===== src/rtl/vblank_task_scheduler.sv =====
// rtl/vblank_task_scheduler.sv - per-frame vblank sequencer granting update engines over req/ack
module vblank_task_scheduler #(
    parameter int N_TASKS     = 4,
    parameter int TASK_W      = 2,
    parameter int ACTIVE_V    = 480,
    parameter int TIMEOUT_CYC = 4096
) (
    input  logic               clk,
    input  logic               reset,
    input  logic               enable,
    input  logic [9:0]         hPos,
    input  logic [9:0]         vPos,
    input  logic               pause,
    input  logic [N_TASKS-1:0] task_en,
    input  logic [N_TASKS-1:0] task_ack,
    output logic [N_TASKS-1:0] task_req,
    output logic [TASK_W-1:0]  task_id,
    output logic               busy,
    output logic               in_vblank,
    output logic               frame_start,
    output logic [15:0]        frame_count,
    output logic [N_TASKS-1:0] timeout_err,
    output logic               overrun,
    output logic [7:0]         overrun_cnt
);

    // idx must be able to hold N_TASKS itself, the "all tasks visited" marker
    localparam int IDX_W = $clog2(N_TASKS + 1);

    typedef enum logic [1:0] {S_IDLE, S_SEL, S_REQ, S_GAP} state_t;

    state_t             state_q, state_d;
    logic [IDX_W-1:0]   idx_q, idx_d;
    logic [N_TASKS-1:0] mask_q, mask_d;
    logic [15:0]        timer_q, timer_d;
    logic [N_TASKS-1:0] req_q, req_d;
    logic [TASK_W-1:0]  id_q, id_d;
    logic [N_TASKS-1:0] terr_q, terr_d;
    logic               over_q, over_d;
    logic [7:0]         ocnt_q, ocnt_d;
    logic               vblank_q;
    logic               fs_q;
    logic [15:0]        fcnt_q;

    logic               vblank_now;
    logic               fs_hit;
    logic               vblank_fall;
    logic [N_TASKS-1:0] cur_bit;

    assign vblank_now  = (vPos >= 10'(ACTIVE_V));
    assign fs_hit      = enable && (hPos == 10'd0) && (vPos == 10'(ACTIVE_V));
    assign vblank_fall = vblank_q && !vblank_now;
    assign cur_bit     = N_TASKS'(1) << idx_q;

    // Frame timing: vblank flag, frame_start pulse and frame counter
    always_ff @(posedge clk) begin
        if (!reset) begin
            vblank_q <= 1'b0;
            fs_q     <= 1'b0;
            fcnt_q   <= 16'd0;
        end else begin
            vblank_q <= vblank_now;
            fs_q     <= fs_hit;
            if (fs_hit) begin
                fcnt_q <= fcnt_q + 16'd1;
            end
        end
    end

    // Scheduler state register
    always_ff @(posedge clk) begin
        if (!reset) begin
            state_q <= S_IDLE;
            idx_q   <= '0;
            mask_q  <= '0;
            timer_q <= 16'd0;
            req_q   <= '0;
            id_q    <= '0;
            terr_q  <= '0;
            over_q  <= 1'b0;
            ocnt_q  <= 8'd0;
        end else begin
            state_q <= state_d;
            idx_q   <= idx_d;
            mask_q  <= mask_d;
            timer_q <= timer_d;
            req_q   <= req_d;
            id_q    <= id_d;
            terr_q  <= terr_d;
            over_q  <= over_d;
            ocnt_q  <= ocnt_d;
        end
    end

    // Next-state logic; losing vblank while busy preempts every state
    always_comb begin
        state_d = state_q;
        idx_d   = idx_q;
        mask_d  = mask_q;
        timer_d = timer_q;
        req_d   = req_q;
        id_d    = id_q;
        terr_d  = terr_q;
        over_d  = 1'b0;
        ocnt_d  = ocnt_q;
        if (vblank_fall && (state_q != S_IDLE)) begin
            state_d = S_IDLE;
            req_d   = '0;
            over_d  = 1'b1;
            if (ocnt_q != 8'hFF) begin
                ocnt_d = ocnt_q + 8'd1;
            end
        end else begin
            case (state_q)
                S_IDLE: begin
                    if (fs_q && !pause) begin
                        mask_d  = task_en;
                        idx_d   = '0;
                        state_d = S_SEL;
                    end
                end
                S_SEL: begin
                    if (idx_q == IDX_W'(N_TASKS)) begin
                        state_d = S_IDLE;
                    end else if ((mask_q & cur_bit) == '0) begin
                        idx_d = idx_q + IDX_W'(1);
                    end else begin
                        req_d   = cur_bit;
                        id_d    = TASK_W'(idx_q);
                        timer_d = 16'd0;
                        state_d = S_REQ;
                    end
                end
                S_REQ: begin
                    // ack is checked first so a simultaneous expiry is not an error
                    if ((task_ack & req_q) != '0) begin
                        req_d   = '0;
                        idx_d   = idx_q + IDX_W'(1);
                        state_d = S_GAP;
                    end else if (timer_q == 16'(TIMEOUT_CYC - 1)) begin
                        req_d   = '0;
                        terr_d  = terr_q | req_q;
                        idx_d   = idx_q + IDX_W'(1);
                        state_d = S_GAP;
                    end else begin
                        timer_d = timer_q + 16'd1;
                    end
                end
                S_GAP: begin
                    state_d = S_SEL;
                end
                default: begin
                    state_d = S_IDLE;
                end
            endcase
        end
    end

    assign task_req    = req_q;
    assign task_id     = id_q;
    assign busy        = (state_q != S_IDLE);
    assign in_vblank   = vblank_q;
    assign frame_start = fs_q;
    assign frame_count = fcnt_q;
    assign timeout_err = terr_q;
    assign overrun     = over_q;
    assign overrun_cnt = ocnt_q;

endmodule


===== config.mk =====
export PLATFORM = ihp-sg13g2
export DESIGN_NAME = vblank_task_scheduler
export DESIGN_NICKNAME = d
export VERILOG_FILES = /design/src/rtl/vblank_task_scheduler.sv
export SDC_FILE = /design/constraint.sdc
export NUM_CORES = 1
export LEC_CHECK = 0
export ABC_AREA = 0
export BUFFER_PORTS_ARGS = -buffer_cell sg13g2_buf_4
export CELL_PAD_IN_SITES_DETAIL_PLACEMENT = 0
export CELL_PAD_IN_SITES_GLOBAL_PLACEMENT = 2
export CORE_UTILIZATION = 36
export DETAILED_ROUTE_END_ITERATION = 12
export HOLD_SLACK_MARGIN = 0.06
export PLACE_DENSITY = 0.82
export SLEW_MARGIN = 20
export SYNTH_ARGS = -nofsm -noshare
export SYNTH_HDL_FRONTEND = slang
export SYNTH_SLANG_ARGS = --single-unit

===== constraint.sdc =====
create_clock -name clk -period 1.81 [get_ports clk]
set_input_delay 0.0905 -clock clk [delete_from_list [all_inputs] [get_ports clk]]
set_output_delay 0.0905 -clock clk [all_outputs]
set_load 0.02 [all_outputs]

==> results of run 1 <==
-- placed cells by master, fill, tap and decap left out, drive strengths merged --
master,Yosys,final
a21o,1,1
a21oi,20,20
a221oi,1,1
a22oi,7,7
and2,20,20
and3,3,3
and4,1,1
buf,10,105
dfrbpq,62,62
dlygate4sd3,0,11
inv,8,10
mux2,7,7
nand2,26,26
nand2b,7,7
nand3,13,13
nand4,17,17
nor2,48,48
nor2b,6,6
nor3,8,8
nor4,13,13
o21ai,7,7
or2,2,2
or3,3,3
or4,2,2
tiehi,1,62
xnor2,7,7
xor2,27,27
-- through the flow --
step	instance area [um2]	hold WS (ns)	setup WS, ns
6_report	7750	0.0938	0.157
5_1_grt	7750	0.0939	0.0588
4_1_cts	7750	0.0747	0.149
3_5_place_dp	7170	0.277	0.287
3_3_place_gp	7170	0.277	0.334
2_1_floorplan	6100	0.194	0.438
-- final cells by class --
| cell class | instances | area (um2) | share of cell area (%) |
|---|---|---|---|
| Tie cell | 62 | 450 | 5.81 |
| Inverter | 8 | 43.5 | 0.562 |
| Clock buffer | 17 | 392 | 5.06 |
| Multi-Input combinational cell | 246 | 2490 | 32.2 |
| Timing Repair Buffer | 99 | 1320 | 17.0 |
| Clock inverter | 2 | 10.9 | 0.141 |
| Sequential cell | 62 | 3040 | 39.2 |
-- state kept, by name, summed over array words and instances, names as in the netlist --
name / cells
mask_q: 4
frame_start: 1
task_req: 4
frame_count: 16
state_q: 2
overrun_cnt: 8
timer_q: 16
overrun: 1
idx_q: 3
task_id: 2
in_vblank: 1
timeout_err: 4
-- per-layer routing --
layer | global-route usage [%] | vias up
Metal5 | 0 | -
Metal4 | 0 | 0
Metal3 | 10.6 | 17
Metal2 | 14.4 | 1127
Metal1 | - | 1455
-- logic make-up (layout without fill, tap and decap cells) --
logic type,after synthesis,in the layout,share of synthesized area (%)
DFF,62,62,53.7
xor gates and xnor gates,34,34,8.72
AOI/OAI and AO/OA,36,36,6.15
muxes,7,7,2.24
other,1,62,0.128
and+or+nand+nor,169,169,27.0
buffers and inverters,18,126,2.12
-- worst paths after layout --
check	to	slack [ns]	depth (start not counted)
max	frame_count[15]$_SDFFE_PN0P_	0.16	9
min	frame_start$_SDFF_PN0_	0.09	4
max reg2reg	idx_q[2]$_SDFFE_PN0P_	0.31	6
min reg2reg	timeout_err[1]$_SDFFE_PN0P_	0.29	2
-- power breakdown --
group,internal (mW),switching [mW]
Sequential,1.85,0.000380
Combinational,0.0489,0.0430
Clock,0.667,0.380
Total,2.57,0.423
-- cell usage after synthesis --
master     n  area share, %
mux2_1     7            2.2
a21o_1     1           0.22
buf_1      8            1.0
dfrbpq_1  62             54
nor3_1     8            1.3
and3_1     3           0.67
nand3_1   13            2.1
a221oi_1   1           0.26
buf_2      2           0.32
nand2_1   26            3.3
a21oi_1   20            3.2
tiehi      1           0.13
or4_2      1           0.29
or2_1      2           0.32
inv_1      8           0.77
nor4_2     3            1.2
a22oi_1    7            1.3
nand4_1   17            3.3
o21ai_1    7            1.1
nor2b_1    6           0.96
and2_1    20            3.2
or3_1      3           0.67
xnor2_1    7            1.8
nor4_1    10            1.9
nand2b_1   7            1.1
nor2_1    48            6.2
and4_1     1           0.26
xor2_1    27            6.9
or4_1      1           0.26
-- repair_timing --
item / 4_1_cts / 5_1_grt
endpoints found under the hold margin: 11 / 0
hold buffers: 11 / 0
endpoints found under the setup margin: 0 / 0
-- critical path, cell delays in order --
cell and delay [ns]:
dlygate4sd3_1 0.36, buf_4 0.08, nor2_1 0.04, dlygate4sd3_1 0.36, nand2_1 0.15, nor4_2 0.19, nand4_1 0.30, or3_1 0.21
a21oi_1 0.07
==> results.py, run 1 <==
metrics = {
    "final_layout": {
        "area_delta_synth_final_pct": 36.9,
        "final_nets": 528,
        "nFillCells": 874,
        "drive_gt1_share_pct": 18.1,
        "n_antenna_cell": 0,
        "finalNonFillerCells": 496,
        "post-route-util_pct": 51.3,
    },
    "power": {
        "power_density_nw_per_um2": 386,
        "ir_drop_uv": 9510,
        "totalPowerFinal_mw": 2.99,
        "power.leakage_nw": 503,
    },
    "sta": {
        "tightest_slew_ns": 0.307,
        "setup_viol": 0,
        "fmax_mhz": 605,
        "rsz0062_at_grt": "no",
        "fin_crit_sh_pct": 91.3,
        "hold_viol": 0,
        "slew_violations": 0,
        "period_needed_ns": 1.65,
        "drv_fanout": 1,
        "fin_skew_ns": 0.00320,
        "relSlewSlack_pct": 87.8,
        "final.setup.tns_ns": 0,
    },
    "clocking": {
        "cts_tree": "built",
        "htreeDepth": 4,
        "clock_latency_ns": 0.33,
        "clock_path_buffers": 2,
        "cts_resized": 0,
        "cts_setup_buffers": 0,
        "clk_transition_reported_paths_ns": 0.03,
        "cts.sinks": 62,
        "cts_made_buffers": 17,
        "root_buffer": "buf_4",
    },
    "worst_setup_path": {
        "worstPathRequired_ns": 2.01,
        "crit_fanout": 5,
        "critPathKind": "input pin to flip-flop",
        "end_kind": "flip-flop",
        "start_kind": "input pin",
        "startpoint": "hPos[5]",
        "r2r_start": "timer_q[7]$_SDFFE_PN0P_",
        "crit_arrival_ns": 1.85,
    },
    "floorplan": {
        "die_h_um": 160,
        "io_pins": 70,
        "fp.dieW_um": 160,
        "dieArea_um2": 25700,
        "core_um2": 15100,
        "num_rows": 32,
        "nWellTaps": 0,
        "start_util_pct": 37.5,
    },
    "global_route": {
        "grt_usage_pct": 6.14,
        "grt_max_degree": 17,
        "grt_pass1_vias": 2873,
        "antenna_found_initial": 0,
        "grt.overflow.total": 0,
        "grt_pass1_wl_mm": 17.7,
    },
    "detailed_routing": {
        "drc": 0,
        "wirelength_mm": 11.0,
        "wl_metal4_um": 77,
        "vias_per_cell": 5.24,
        "drt-initial-drc-count": 112,
        "ant_nets": 0,
        "top_layer": "Metal4",
        "wl_metal2_mm": 5.69,
        "wl_metal3_mm": 5.22,
        "dr.pass1.iters": 4,
        "vias": 2599,
        "wire_per_inst_um": 22.2,
    },
    "synth": {
        "synthDistinctLibCells": 29,
        "yosysWarnings": 1,
        "ys_seq_area_share_pct": 53.7,
        "avgSynthCellArea_um2": 17.3,
        "synth_cells": 327,
        "synth-seq-cells": 62,
        "synth_area_um2": 5660,
    },
    "status": {
        "status": "finished, violations left",
        "violations": "fanout limit",
    },
    "place": {
        "place.detailed.hpwl_mm": 8.77,
        "routabilityCongestion": 0.576,
        "io_buffers": 69,
        "dp_cells": 466,
    },
    "min_path": {
        "min_from": "enable",
        "hold_path_class": "input pin to flip-flop",
    },
    "job": {
        "maxCapViolations": 0,
    },
}
No activity file was read; power rests on OpenSTA's default activity.
==> run 2, diff against run 1 <==
--- a/config.mk
+++ b/config.mk
@@ -11,7 +11,7 @@
 export CELL_PAD_IN_SITES_GLOBAL_PLACEMENT = 2
 export CORE_UTILIZATION = 36
 export DETAILED_ROUTE_END_ITERATION = 12
-export HOLD_SLACK_MARGIN = 0.06
+export HOLD_SLACK_MARGIN = 0.1
 export PLACE_DENSITY = 0.82
 export SLEW_MARGIN = 20
 export SYNTH_ARGS = -nofsm -noshare
==> results.py, run 2 (same netlist as run 1, synthesis figures left out) <==
metrics = {
    "global_route": {
        "grt_max_degree": 17,
        "grt_pass1_vias": 2879,
        "antenna_found_initial": 0,
        "grt_pass1_wl_mm": 17.9,
        "grt_usage_pct": 6.18,
        "grt.overflow.total": 0,
    },
    "sta": {
        "drv_fanout": 1,
        "fin_crit_sh_pct": 91.4,
        "relSlewSlack_pct": 88.1,
        "tightest_slew_ns": 0.299,
        "slew_violations": 0,
        "rsz0062_at_grt": "no",
        "fmax_mhz": 604,
        "fin_skew_ns": 0.00337,
        "period_needed_ns": 1.65,
        "setup_viol": 0,
        "hold_viol": 0,
        "final.setup.tns_ns": 0,
    },
    "clocking": {
        "cts.sinks": 62,
        "htreeDepth": 4,
        "clk_transition_reported_paths_ns": 0.03,
        "cts_made_buffers": 17,
        "root_buffer": "buf_4",
        "cts_resized": 0,
        "clock_path_buffers": 2,
        "clock_latency_ns": 0.33,
        "cts_tree": "built",
    },
    "detailed_routing": {
        "wire_per_inst_um": 22.1,
        "drc": 0,
        "wirelength_mm": 11.0,
        "ant_nets": 0,
        "dr.pass1.iters": 4,
        "vias": 2634,
        "drt-initial-drc-count": 113,
        "vias_per_cell": 5.29,
    },
    "worst_setup_path": {
        "worstPathRequired_ns": 2.01,
        "crit_top_cell": "dlygate4sd3_1",
        "slowest_delay_ns": 0.36,
        "critPathTopFamily": "simple AND/OR/NAND/NOR gates",
        "end_kind": "flip-flop",
        "critPathKind": "input pin to flip-flop",
        "crit_fanout": 5,
        "slowest_stage": "dlygate4sd3_1",
        "reg2reg_setup_slack_ns": 0.31,
        "crit_chain": "dlygate4sd3_1 > buf_4 > nor2_1 > dlygate4sd3_1 > nand2_1 > nor4_2 > nand4_1 > or3_1 > a21oi_1",
        "crit_arrival_ns": 1.86,
        "worst-path-buf-inv": 3,
        "start_kind": "input pin",
    },
    "job": {
        "maxCapViolations": 0,
    },
    "power": {
        "power.leakage_nw": 502,
        "power_density_nw_per_um2": 385,
        "ir_drop_uv": 9510,
    },
    "floorplan": {
        "dieArea_um2": 25700,
        "start_util_pct": 37.5,
        "core_um2": 15100,
        "nWellTaps": 0,
        "num_rows": 32,
        "fp.dieW_um": 160,
        "io_pins": 70,
        "die_h_um": 160,
    },
    "final_layout": {
        "n_antenna_cell": 0,
        "final_common_cell": "buf_4",
        "final_cell_mix": "buf_4, dfrbpq_1, tiehi",
        "drive_gt1_share_pct": 18.1,
        "nFillCells": 870,
        "finalNonFillerCells": 498,
        "area_delta_synth_final_pct": 37.5,
        "final_nets": 530,
    },
    "status": {
        "status": "finished, violations left",
        "violations": "fanout limit",
    },
    "place": {
        "routabilityCongestion": 0.576,
        "place.detailed.hpwl_mm": 8.77,
        "io_buffers": 69,
        "dp_cells": 466,
    },
    "min_path": {
        "hold_path_class": "input pin to flip-flop",
    },
}
## run 2: cell types whose count changed in the layout (fill, tap and decap cells not counted)
cell / previous run / this run
dlygate4sd3_1: 11 / 13
## run 2: routing by layer
layer,global-route usage (%),routed length [um],vias up
Metal3,10.6,5220,22
Metal2,14.5,5690,1152
Metal4,0,89,0
Metal1,-,-,1460
Metal5,0,0,-
## run 2: final timing paths
check / depth (start not counted) / to / start
min: 5 / frame_start$_SDFF_PN0_ / vPos[1]
min reg2reg: 2 / timeout_err[2]$_SDFFE_PN0P_ / timeout_err[2]$_SDFFE_PN0P_
max: 9 / frame_count[15]$_SDFFE_PN0P_ / hPos[5]
max reg2reg: 6 / idx_q[2]$_SDFFE_PN0P_ / timer_q[7]$_SDFFE_PN0P_
## run 2: cell type report
cell class | instances | area (um2) | area share (%)
clock inverters | 2 | 10.9 | 0.140
flip-flops and latches | 62 | 3040 | 39.0
tie cells | 62 | 450 | 5.78
inverters | 8 | 43.5 | 0.560
repair buffers | 101 | 1350 | 17.4
multi-input cells | 246 | 2490 | 32.1
clock buffers | 17 | 392 | 5.04
## run 2: timing repair
item	4_1_cts	5_1_grt
setup buffers	0	0
hold buffers	13	0
hold endpoints to repair	16	0
## run 2: power breakdown
group,total [mW],switching [mW],internal (mW)
registers,1.85,0.000380,1.85
logic,0.0951,0.0438,0.0513
clock network,1.05,0.381,0.667
total,3.00,0.425,2.57
## run 2: through the flow
stage	setup WS, ns	util [%]	cell area [um2]	hold WS, ns	total power [mW]
after global placement	0.334	47.5	7170	0.277	1.95
after global routing	0.0588	51.5	7780	0.127	3.11
after detailed placement	0.287	47.5	7170	0.277	1.95
final	0.156	51.5	7780	0.124	3.00
after CTS	0.149	51.5	7780	0.107	3.04
after floorplan	0.438	-	6100	0.194	1.90
## run 2: worst reg2reg max path, stage by stage, from the launching register on
cell and delay, ns:
dfrbpq_1 0.22, nand4_1 0.22, nor3_1 0.18, a21oi_1 0.16, nor4_1 0.30, xor2_1 0.17
and3_1 0.13
==> run 3, diff against run 2 <==
--- a/config.mk
+++ b/config.mk
@@ -9,6 +9,7 @@
 export BUFFER_PORTS_ARGS = -buffer_cell sg13g2_buf_4
 export CELL_PAD_IN_SITES_DETAIL_PLACEMENT = 0
 export CELL_PAD_IN_SITES_GLOBAL_PLACEMENT = 2
+export CORE_ASPECT_RATIO = 2
 export CORE_UTILIZATION = 36
 export DETAILED_ROUTE_END_ITERATION = 12
 export HOLD_SLACK_MARGIN = 0.1
==> results.py, run 3 (same netlist as run 1, synthesis figures left out) <==
metrics = {
    "worst_setup_path": {
        "end_kind": "flip-flop",
        "startpoint": "vPos[9]",
        "start_kind": "input pin",
        "slowest_delay_ns": 0.36,
        "reg2reg_to": "timer_q[3]$_SDFFE_PN0P_",
        "critPathKind": "input pin to flip-flop",
        "worstPathRequired_ns": 1.98,
        "crit_chain": "dlygate4sd3_1 > buf_4 > nor4_1 > nand4_1 > buf_1 > nor4_2 > nand4_1 > xor2_1 > nor2_1",
        "crit_top_cell": "nand4_1",
        "slowest_stage": "dlygate4sd3_1",
        "reg2reg_setup_slack_ns": 0.26,
        "critPathCapture": "frame_count[5]$_SDFFE_PN0P_",
        "crit_arrival_ns": 1.80,
        "crit_fanout": 5,
        "worstRegToRegCells": 7,
        "r2r_start": "idx_q[1]$_SDFFE_PN0P_",
    },
    "final_layout": {
        "n_antenna_cell": 0,
        "post-route-util_pct": 52.5,
        "final_nets": 525,
        "finalNonFillerCells": 493,
        "area_delta_synth_final_pct": 42.4,
        "drive_gt1_share_pct": 18.7,
        "final_cell_mix": "buf_4, dfrbpq_1, tiehi",
        "final_common_cell": "buf_4",
    },
    "sta": {
        "fin_skew_ns": 0.00869,
        "whs_ns": 0.0941,
        "final.setup.tns_ns": 0,
        "drv_fanout": 1,
        "relSlewSlack_pct": 85.1,
        "hold_viol": 0,
        "tightest_slew_ns": 0.372,
        "period_needed_ns": 1.63,
        "fin_crit_sh_pct": 90.0,
        "fmax_mhz": 614,
        "rsz0062_at_grt": "no",
        "setup_viol": 0,
        "slew_violations": 0,
    },
    "status": {
        "violations": "fanout limit",
        "status": "finished, violations left",
    },
    "clocking": {
        "htreeDepth": 4,
        "cts_tree": "built",
        "cts_setup_buffers": 0,
        "root_buffer": "buf_8",
        "clk_transition_reported_paths_ns": 0.03,
        "clock_latency_ns": 0.30,
        "cts_made_buffers": 17,
        "cts.sinks": 62,
        "clock_path_buffers": 2,
    },
    "floorplan": {
        "start_util_pct": 36.9,
        "io_pins": 70,
        "num_rows": 46,
        "die_h_um": 212,
        "dieArea_um2": 26300,
        "fp.dieW_um": 124,
        "nWellTaps": 0,
        "core_um2": 15400,
    },
    "detailed_routing": {
        "drc": 0,
        "vias_per_cell": 5.30,
        "wl_metal2_mm": 6.91,
        "wl_metal4_um": 194,
        "drt-initial-drc-count": 80,
        "wirelength_mm": 11.8,
        "wire_per_inst_um": 24.0,
        "wl_metal3_mm": 4.74,
        "ant_nets": 0,
        "vias": 2614,
        "dr.pass1.iters": 4,
    },
    "global_route": {
        "grt_pass1_vias": 2763,
        "grt.overflow.total": 0,
        "antenna_found_initial": 0,
        "grt_max_degree": 17,
        "grt_pass1_wl_mm": 18.3,
        "grt_usage_pct": 6.60,
    },
    "place": {
        "place.detailed.hpwl_mm": 9.65,
        "routabilityCongestion": 0.545,
        "dp_cells": 468,
        "io_buffers": 69,
    },
    "power": {
        "totalPowerFinal_mw": 3.77,
        "power.leakage_nw": 507,
        "power_density_nw_per_um2": 468,
        "ir_drop_uv": 3350,
    },
    "job": {
        "maxCapViolations": 0,
    },
    "min_path": {
        "hold_path_class": "input pin to flip-flop",
    },
}
## run 3: final cells by class
| type | count | area (um2) |
|---|---|---|
| clock buffers | 17 | 749 |
| flip-flops and latches | 62 | 3040 |
| multi-input cells | 246 | 2490 |
| clock inverters | 2 | 10.9 |
| tie cells | 62 | 450 |
| inverters | 8 | 43.5 |
| fillers | 892 | 7300 |
| repair buffers | 96 | 1270 |
## run 3: stage by stage
stage               cell area (um2)  setup slack (ns)
global placement               7200             0.272
global route                   8060            0.0420
floorplan                      6100             0.438
finish                         8060             0.181
detailed placement             7200             0.267
CTS                            8060             0.180
## run 3: worst min-delay path by stage
| stage | slack, ns | endpoint | cells after the start | start |
|---|---|---|---|---|
| finish | 0.09 | frame_start$_SDFF_PN0_ | 3 | vPos[3] |
| global route | 0.11 | frame_start$_SDFF_PN0_ | 3 | vPos[3] |
| CTS | 0.10 | frame_start$_SDFF_PN0_ | 3 | vPos[3] |
| detailed placement | 0.28 | overrun_cnt[5]$_SDFFE_PN0P_ | 2 | reset |
| global placement | 0.28 | overrun_cnt[5]$_SDFFE_PN0P_ | 2 | reset |
| floorplan | 0.19 | in_vblank$_SDFF_PN0_ | 2 | vPos[9] |
## run 3: critical path, delay by kind of cell
kind	cells	cell delay [ns]
and+or+nand+nor	5	0.98
xor gates and xnor gates	1	0.12
buffers and inverters	3	0.60
## run 3: power by group
group | total, mW | switching, mW | internal, mW
clock | 1.83 | 0.502 | 1.32
combinational | 0.0905 | 0.0439 | 0.0466
sequential | 1.86 | 0.000543 | 1.86
total | 3.77 | 0.546 | 3.23
## run 3: repair_timing
item                                   4_1_cts  5_1_grt
endpoints found under the hold margin       16        0
hold buffers                                 6        0
gates resized for setup                      0        0
## run 3: routing by layer
layer   share of wire, %  global-route usage [%]
Metal5                 0                       0
Metal4               1.6                   0.144
Metal3                40                    9.51
Metal2                58                    17.9
